`src/rtl/codec_intf_pkg.sv`:
```
// Shared constants, bus payload and warm-up state type for the codec serial interface.
package codec_intf_pkg;

    localparam int unsigned SMPL_W = 16;
    localparam int unsigned CNT_W  = 10;
    localparam int unsigned IDX_W  = 5;
    localparam int unsigned NIB_W  = 4;

    // Counter values at which the receive side captures and flags a stereo pair
    localparam logic [CNT_W-1:0] RX_CAP_L  = 10'h107;
    localparam logic [CNT_W-1:0] RX_CAP_R  = 10'h307;
    localparam logic [CNT_W-1:0] VALID_CNT = 10'h308;

    // Low nibble of the counter marking SCLK rise / fall events
    localparam logic [NIB_W-1:0] RISE_NIB = 4'h7;
    localparam logic [NIB_W-1:0] FALL_NIB = 4'hF;

    // Data bits occupy half-frame indices 1..16 (one-bit I2S delay)
    localparam logic [IDX_W-1:0] IDX_FIRST = 5'd1;
    localparam logic [IDX_W-1:0] IDX_LAST  = 5'd16;

    typedef struct packed {
        logic [SMPL_W-1:0] lft;
        logic [SMPL_W-1:0] rht;
    } stereo_t;

    // Bit 0 drives the codec RSTn pin, bit 1 releases the valid strobe
    typedef enum logic [1:0] {
        WARM_CODEC_RST = 2'b00,
        WARM_MUTE      = 2'b01,
        WARM_RUN       = 2'b11
    } warm_state_e;

    function automatic logic is_data_idx(input logic [IDX_W-1:0] idx);
        return (idx >= IDX_FIRST) && (idx <= IDX_LAST);
    endfunction

endpackage

```
`src/rtl/codec_clk_gen.sv`:
```
// Frame counter, codec clocks, codec reset and warm-up sequencing, plus the
// bit-event decodes used by the serial datapath.
module codec_clk_gen
    import codec_intf_pkg::*;
(
    input  logic             clk,
    input  logic             rst_n,
    output logic [CNT_W-1:0] o_cnt,
    output logic             o_LRCLK,
    output logic             o_SCLK,
    output logic             o_MCLK,
    output logic             o_RSTn,
    output logic             o_warm_done,
    output logic [IDX_W-1:0] o_idx_c,
    output logic             o_rise_c,
    output logic             o_fall_c
);

    logic [CNT_W-1:0] r_cnt;
    warm_state_e      r_state;
    warm_state_e      w_state_nxt;
    logic             w_wrap;

    // Free-running frame counter
    always_ff @(posedge clk or negedge rst_n) begin
        if (!rst_n) begin
            r_cnt <= '0;
        end else begin
            r_cnt <= r_cnt + CNT_W'(1);
        end
    end

    assign w_wrap = (r_cnt == '1);

    always_ff @(posedge clk or negedge rst_n) begin
        if (!rst_n) begin
            r_state <= WARM_CODEC_RST;
        end else begin
            r_state <= w_state_nxt;
        end
    end

    // Codec held in reset for one frame, then one muted frame before valid is released
    always_comb begin
        w_state_nxt = r_state;
        case (r_state)
            WARM_CODEC_RST: if (w_wrap) w_state_nxt = WARM_MUTE;
            WARM_MUTE:      if (w_wrap) w_state_nxt = WARM_RUN;
            WARM_RUN:       w_state_nxt = WARM_RUN;
            default:        w_state_nxt = WARM_CODEC_RST;
        endcase
    end

    assign o_cnt       = r_cnt;
    assign o_LRCLK     = r_cnt[9];
    assign o_SCLK      = r_cnt[3];
    assign o_MCLK      = r_cnt[1];
    assign o_RSTn      = r_state[0];
    assign o_warm_done = r_state[1];

    assign o_idx_c  = r_cnt[CNT_W-2:NIB_W];
    assign o_rise_c = (r_cnt[NIB_W-1:0] == RISE_NIB);
    assign o_fall_c = (r_cnt[NIB_W-1:0] == FALL_NIB);

endmodule

```
`src/rtl/codec_intf.sv`:
```
// I2S-style stereo codec interface: serial receive into lft_out/rht_out with a
// valid strobe, serial transmit of lft_in/rht_in. Define CODEC_LOOPBACK_EN to
// transmit the received samples instead (ADC->DAC loopback).
module codec_intf
    import codec_intf_pkg::*;
(
    input  logic              clk,
    input  logic              rst_n,
    input  logic [SMPL_W-1:0] lft_in,
    input  logic [SMPL_W-1:0] rht_in,
    input  logic              SDin,
    output logic [SMPL_W-1:0] lft_out,
    output logic [SMPL_W-1:0] rht_out,
    output logic              valid,
    output logic              LRCLK,
    output logic              SCLK,
    output logic              MCLK,
    output logic              SDout,
    output logic              RSTn
);

    logic [CNT_W-1:0]  w_cnt;
    logic [IDX_W-1:0]  w_idx;
    logic              w_rise;
    logic              w_fall;
    logic              w_warm_done;
    logic              w_data_idx;

    logic [SMPL_W-1:0] r_rx_sh;
    logic [SMPL_W-1:0] w_rx_nxt;
    stereo_t           r_out;
    logic              r_valid;

    stereo_t           w_tx_src;
    logic [SMPL_W-1:0] r_tx_sh;
    logic [SMPL_W-1:0] w_tx_nxt;
    logic              r_sdout;
    logic              w_sdout_nxt;

    codec_clk_gen u_clk_gen (
        .clk         (clk),
        .rst_n       (rst_n),
        .o_cnt       (w_cnt),
        .o_LRCLK     (LRCLK),
        .o_SCLK      (SCLK),
        .o_MCLK      (MCLK),
        .o_RSTn      (RSTn),
        .o_warm_done (w_warm_done),
        .o_idx_c     (w_idx),
        .o_rise_c    (w_rise),
        .o_fall_c    (w_fall)
    );

    assign w_data_idx = is_data_idx(w_idx);
    assign w_rx_nxt   = {r_rx_sh[SMPL_W-2:0], SDin};

    // Receive: shift MSB-first on data-bit rise events, capture at index 16
    always_ff @(posedge clk or negedge rst_n) begin
        if (!rst_n) begin
            r_rx_sh <= '0;
            r_out   <= '0;
            r_valid <= 1'b0;
        end else begin
            if (w_rise && w_data_idx) begin
                r_rx_sh <= w_rx_nxt;
            end
            if (w_cnt == RX_CAP_L) begin
                r_out.lft <= w_rx_nxt;
            end
            if (w_cnt == RX_CAP_R) begin
                r_out.rht <= w_rx_nxt;
            end
            r_valid <= (w_cnt == VALID_CNT - CNT_W'(1)) && w_warm_done;
        end
    end

`ifdef CODEC_LOOPBACK_EN
    logic w_unused_tx_in;
    assign w_tx_src       = r_out;
    assign w_unused_tx_in = ^{lft_in, rht_in};
`else
    assign w_tx_src = '{lft: lft_in, rht: rht_in};
`endif

    // Transmit: load at index 0 fall, shift through index 15; SDout follows the MSB for 1..16
    always_comb begin
        w_tx_nxt    = r_tx_sh;
        w_sdout_nxt = r_sdout;
        if (w_fall) begin
            if (w_idx == '0) begin
                w_tx_nxt = w_cnt[CNT_W-1] ? w_tx_src.rht : w_tx_src.lft;
            end else if (w_idx < IDX_LAST) begin
                w_tx_nxt = {r_tx_sh[SMPL_W-2:0], 1'b0};
            end
            w_sdout_nxt = (w_idx < IDX_LAST) ? w_tx_nxt[SMPL_W-1] : 1'b0;
        end
    end

    always_ff @(posedge clk or negedge rst_n) begin
        if (!rst_n) begin
            r_tx_sh <= '0;
            r_sdout <= 1'b0;
        end else begin
            r_tx_sh <= w_tx_nxt;
            r_sdout <= w_sdout_nxt;
        end
    end

    assign lft_out = r_out.lft;
    assign rht_out = r_out.rht;
    assign valid   = r_valid;
    assign SDout   = r_sdout;

endmodule

```
`config.mk`:
```
export PLATFORM = asap7
export DESIGN_NAME = codec_intf
export DESIGN_NICKNAME = d
export VERILOG_FILES = /design/src/rtl/codec_intf_pkg.sv /design/src/rtl/codec_clk_gen.sv /design/src/rtl/codec_intf.sv
export SDC_FILE = /design/constraint.sdc
export NUM_CORES = 1
export LEC_CHECK = 0
export BUFFER_PORTS_ARGS = -buffer_cell BUFx2_ASAP7_75t_R
export CORE_MARGIN = 2.5
export CORE_UTILIZATION = 45
export CORNER = BC
export DETAILED_ROUTE_END_ITERATION = 7
export GPL_TIMING_DRIVEN = 0
export PLACE_DENSITY = 0.68
export SYNTH_ARGS = -nofsm -noshare
export SYNTH_HDL_FRONTEND = slang
export SYNTH_SLANG_ARGS = --single-unit
```
`constraint.sdc`:
```
# times in ps, capacitances in fF
create_clock -name clk -period 440 [get_ports clk]
set_input_delay 66 -clock clk [delete_from_list [all_inputs] [get_ports clk]]
set_output_delay 66 -clock clk [all_outputs]
set_load 2 [all_outputs]
```
Yosys cells after proc, flatten, opt, wreduce, memory -nomap -nowiden
Cells that the tools add are included.

Register bits after elaboration: 77. Input bits: 35. Output and inout port bits: 38. Logic and storage cells: 37.

Add/subtract/negate cells: 1. Order comparisons: 3. Equal/unequal tests: 9. Muxes and demuxes: 7. Reduce and logical (&&, ||, !) cells: 8.

Operator list (count): $mux 16 (3); $eq 10x10->1 const B (2); $add 10x1->10 const B (1); $eq 10x9->1 const B (1); $pmux 2 s3 (1); $ge 5x1->1 const B (1); $le 5x5->1 const B (1); $logic_not 5->1 (1); $lt 5x5->1 const B (1); $eq 4x3->1 const B (1); $eq 4x4->1 const B (1); $mux 2 (2); $ne 2x1->1 const B (2); $reduce_and 2->1 (2); $logic_and 1x1->1 (3); $eq 2x1->1 const B (1); $eq 2x2->1 const B (1); $logic_not 2->1 (1); $reduce_bool 2->1 (1); $mux 1 (1).

Longest topological paths before layout
Depth in word-level cells: 4. Mapped depth: 8. Depth with buffers taken out: 4.

Cells and area by module
From an unflattened synthesis, not the netlist that was laid out.

Cell total of the unflattened synthesis: 363. Area, all modules: 57.751 um^2.

Modules (own cells, without submodules): codec_intf (times used 1, cells an instance 308, area each 49.353 um^2, seq. area each 24.261 um^2); codec_clk_gen (times used 1, cells an instance 55, area each 8.398 um^2, seq. area each 4.549 um^2).

Least setup slack after synthesis
Ideal clock, no wire load.

Kind: reg2reg. Start point: register u_clk_gen.r_cnt[5] (netlist: u_clk_gen.o_cnt[5]). End point: register r_rx_sh[10]. Setup time: 15.1 ps. Arrival: 181.2 ps. Data required time: 424.9 ps. Path slack: 243.7 ps. Stages on the path, launching flop included: 7. Path buffers: 2. Period minus slack after synthesis: 196.3 ps. Cells stage by stage: DFFASRHQNx1 -> AND4x1 -> BUFx6f -> XNOR2x2 -> BUFx2 -> OA21x2 -> AOI21x1.

Word-level cells in the longest chain between the ends: 3. Elaborated cells between the ends (all ways): 4. Classes of those cells: 2 x order compare; 2 x reduce/logical.

Ends and longest elaborated chain: from (decl) (RTL line codec_clk_gen.sv:19) `logic [CNT_W-1:0] r_cnt;`; from (signal assigned) (RTL line codec_clk_gen.sv:29) `r_cnt <= r_cnt + CNT_W'(1);`; $ge 5x1->1 or $le 5x5->1 (tied branches) (RTL line codec_intf_pkg.sv:35) `return (idx >= IDX_FIRST) && (idx <= IDX_LAST);`; $logic_and 1x1->1 (*) (RTL line codec_intf_pkg.sv:35); $logic_and 1x1->1 (*) (RTL line codec_intf.sv:64) `if (w_rise && w_data_idx) begin`; to (signal assigned) (RTL line codec_intf.sv:65) `r_rx_sh <= w_rx_nxt;`; to (decl) (RTL line codec_intf.sv:29) `logic [SMPL_W-1:0] r_rx_sh;`.

Every way passes the cells marked *; elsewhere a longest branch is shown, timed or not. A chain may end at the register's enable or synchronous reset.

Worst setup path after layout
Start point: register u_clk_gen.r_cnt[9] (netlist: u_clk_gen.o_cnt[9]). End point: output LRCLK.

RTL lines: to (decl) (RTL line codec_intf.sv:15) `output logic LRCLK,`.

No word-level cell between the ends.

==> summary.md <==
| Metric | Value |
|---|---|
| Outcome | `complete, no violations` |
| Max-capacitance violation count | `0` |
| I/O pins | `73` |
| Fin crit share | `roughly 60%` |
| Crit path max-delay cell type | `DFFASRHQNx1` |
| Antenna diodes | `0` |
| Number of nets at the end of the flow | `546` |
| Post-Place Setup Slack | `229 ps` |
| Final critical-path setup slack | `approximately 180 ps` |
| Crit path time final | `263 ps` |
| Family with the most delay on the worst path | `buffers and inverters` |
| Effective utilization at floorplan | `a little under half` |
| Clock sink count | `76` |
| Final weighted congestion of routability-driven global placement | `0.532` |
| Via count of the routed design | `3679` |
| Cell count after synthesis | `353` |
| PD cells | `5330 nW/µm²` |
| Total power | `0.000361 W` |
| Highest metal layer used by the detailed router | `M5` |
| Post-cts sizing count | `0` |
| Async set-or-reset flop fraction in the synthesized netlist | `100%` |
| Synthesis-to-layout area growth | `22.7%` |
| IR drop worst, VDD | `3.71 mV` |
| Crit Reg-Reg Endpoint | `r_rx_sh[5]$_DFFE_PN0P_` |
| Number of max-slew violations in the final report | `0` |
| Cells on worst reg2reg path | `6` |
| Largest net degree at the start of global routing | `77` |
| Headroom to the max-slew limit | `~20%` |
| Wire length on M2 | `around 420 µm` |
| Critical Path Sink Type | `output port` |
| Latest clock arrival within the worst-skew pair | `48 ps` |
| Maximum clock rate | `~3.8 GHz` |
| Clock tree from TritonCTS | `built` |
| M3 routed WL | `approximately 550 µm` |
| Critical path buffer and inverter count | `3` |
| Fin util | `a little under three fifths` |
| Required time of the critical path | `374 ps` |
| Final setup violation count | `0` |
| Count of unresolved DRC violations after routing | `0` |
| First-pass DRT Iterations | `3` |
| Level count of the clock H-tree | `3` |
| Setup Skew | `3.57 ps` |
| Maximum clock insertion buffer count | `2` |
| Total setup buffers inserted after CTS | `0` |
| Num rows | `40` |
| Cell chosen for the clock root | `BUFx4` |
| HPWL after detailed placement | `868 µm` |
| Critical Setup Path Class | `register to output port` |
| TritonCTS buffer count | `9` |
| Detail Route M4 WL | `115 µm` |
| Core region area | `119 µm²` |
| Number of cells on the worst hold path | `1` |
| CP Max Fanout | `10` |
| Yosys synthesis warning count | `1` |
| Hold Path Origin | `r_tx_sh[7]$_DFFE_PN0P_` |
| Number of nets with antenna violations after routing | `0` |
| Path category of the worst min-delay check | `register to register` |
| Data arrival time of the critical path | `197 ps` |
| Average vias per placed instance | `6.17` |
| Most prevalent standard cell on the critical path | `BUFx2` |
| Total of flip-flops plus latches after synthesis | `76` |
| Number of global-route vias before repair | `3614` |
| Post-synthesis sequential area ratio | `a little over half` |
| Chip Height | `about 16 µm` |
| RSZ-0062 raised after global routing | `no` |
| Clock transition at the register clock pins on the worst setup and hold paths after CTS | `19 ps` |
| Final number of hold-violating endpoints | `0` |
| Area of all sequential standard cells | `about 29 µm²` |
| Launch point of the worst reg-to-reg path | `u_clk_gen.o_cnt[5]$_DFF_PN0_` |
| Detailed router's first-iteration violation count | `50` |
| Hold buffers post-CTS | `0` |
| Post-synthesis instance area | `around 55 µm²` |
| Fraction of final layout cells with drive strength greater than 1 | `36.6%` |
| Static leakage power | `35.0 nW` |
| Ordered list of cells on the worst path | `INVx1, BUFx2, BUFx2` |
| Area of the multi-input gates | `22.0 µm²` |
| Setup slack of the worst register-to-register path | `228 ps` |
| Detailed-route wire length | `1.14 mm` |
| Slowest Stage Delay on Critical Path | `55 ps` |
| Routed length per placed instance | `1.91 µm` |
| First-pass GRT wire length | `between 1.5 and 2 mm` |
| Launching element type of the critical path | `register` |
| Residual overflow from global routing | `0` |
| Total negative setup slack | `0 ps` |
| Number of distinct standard cells referenced by the synthesized netlist | `31` |
| Count of buffers from port buffering | `72` |
| Hold Path End | `r_tx_sh[7]$_DFFE_PN0P_` |
| Overall Global Routing Usage | `5.45%` |
| Synthesized area divided by synthesized cell count | `between 0.15 and 0.2 µm²` |
| Ys flop type | `DFFASRHQNx1` |
| Filler Cell Count | `just under 700` |
| Die Span X | `16.1 µm` |
| Worst slew pin tran | `257 ps` |
| Die outline area | `258 µm²` |
## layer usage
layer / vias up / GRT usage, %
M3: 196 / 10.7
M4: 47 / 2.63
M6: 0 / 0
M2: 2025 / 11.6
M7: - / 0
M5: 0 / 1.78
M1: 1411 / -
## sequential cells by signal, summed over array words and instances (netlist names)
name / count
SDout: 1
lft_out: 16
r_rx_sh: 15
r_tx_sh: 15
rht_out: 16
u_clk_gen.o_cnt: 10
u_clk_gen.r_state: 2
valid: 1
## where the power goes
| part | switching, W | internal, W | leakage, nW |
|---|---|---|---|
| clock | 0.0000970 | 0.0000742 | 1.27 |
| sequential | 0.00000253 | 0.000159 | 7.97 |
| combinational | 0.0000167 | 0.0000107 | 25.8 |
## worst register-to-register path: stages, from the launching register on
cell and delay, ps:
DFFASRHQNx1 57, AND4x1 29, BUFx6f 17, XNOR2x2 35, BUFx2 27, OA21x2 23, AOI21x1 9
## stage by stage
| stage | cell area [µm²] | hold WS [ps] | instances |
|---|---|---|---|
| floorplan | 58.4 | 37.0 | 428 |
| global placement | 66.0 | 37.9 | 580 |
| detailed placement | 66.0 | 38.1 | 580 |
| CTS | 67.6 | 38.1 | 596 |
| global route | 67.6 | 38.6 | 596 |
| finish | 67.6 | 38.0 | 596 |
## layout by cell type (no fill, tap or decap), drive strengths merged, types with 4 or more instances in the layout
master     netlist  routed
AND2            20      20
AND3            17      17
AO21             8       8
AOI21           42      42
AOI22           13      13
BUF             23     106
DFFASRHQN       76      76
INV             44      49
NAND2           20      20
NOR2             5       5
OA21            45      45
OR3             17      17
TIEHI            1      76
XNOR2            4       4
XOR2             4       4
## worst max-delay path by stage
stage | from | to | slack, ps | cells past startpoint
after CTS | u_clk_gen.o_cnt[9]$_DFF_PN0_ | LRCLK | 175 | 3
after floorplan | u_clk_gen.o_cnt[5]$_DFF_PN0_ | r_rx_sh[10]$_DFFE_PN0P_ | 244 | 6
after global placement | u_clk_gen.o_cnt[9]$_DFF_PN0_ | LRCLK | 231 | 3
after global routing | u_clk_gen.o_cnt[9]$_DFF_PN0_ | LRCLK | 169 | 3
final | u_clk_gen.o_cnt[9]$_DFF_PN0_ | LRCLK | 177 | 3
after detailed placement | u_clk_gen.o_cnt[9]$_DFF_PN0_ | LRCLK | 229 | 3
## layout make-up
| type | count | area share [%] |
|---|---|---|
| Sequential cell | 76 | 42.6 |
| Multi-Input combinational cell | 209 | 32.6 |
| Timing Repair Buffer | 72 | 7.76 |
| Tie cell | 76 | 4.92 |
| Tap cell | 80 | 3.45 |
| Buffer | 23 | 3.36 |
| Inverter | 44 | 2.85 |
| Clock buffer | 11 | 1.81 |
| Clock inverter | 5 | 0.625 |
## kinds of logic (layout without fill, tap and decap cells)
| group | count (synthesis) | after routing | synth area share, % |
|---|---|---|---|
| compound gates | 113 | 113 | 23.0 |
| xor+xnor | 8 | 8 | 2.33 |
| buf+inv | 67 | 155 | 7.62 |
| flops | 76 | 76 | 52.3 |
| other cells | 1 | 76 | 0.0794 |
| simple gates | 88 | 88 | 14.6 |
## synthesized netlist by cell type (all sizes together), types with 2 or more instances
master / number / share of area, %
OR3: 17 / 2.7
XOR2: 4 / 1.2
BUF: 23 / 4.1
DFFASRHQN: 76 / 52
OR4: 2 / 0.37
AO21: 8 / 1.3
AOI22: 13 / 3.4
XNOR2: 4 / 1.2
AND4: 2 / 0.37
OAI21: 3 / 0.64
INV: 44 / 3.5
AOI21: 42 / 8.9
AND2: 20 / 3.3
OA21: 45 / 8.3
NAND2: 20 / 3.3
NOR2: 5 / 0.90
AND3: 17 / 2.7
OR2: 2 / 0.32
(Power assumes the default switching activity.)
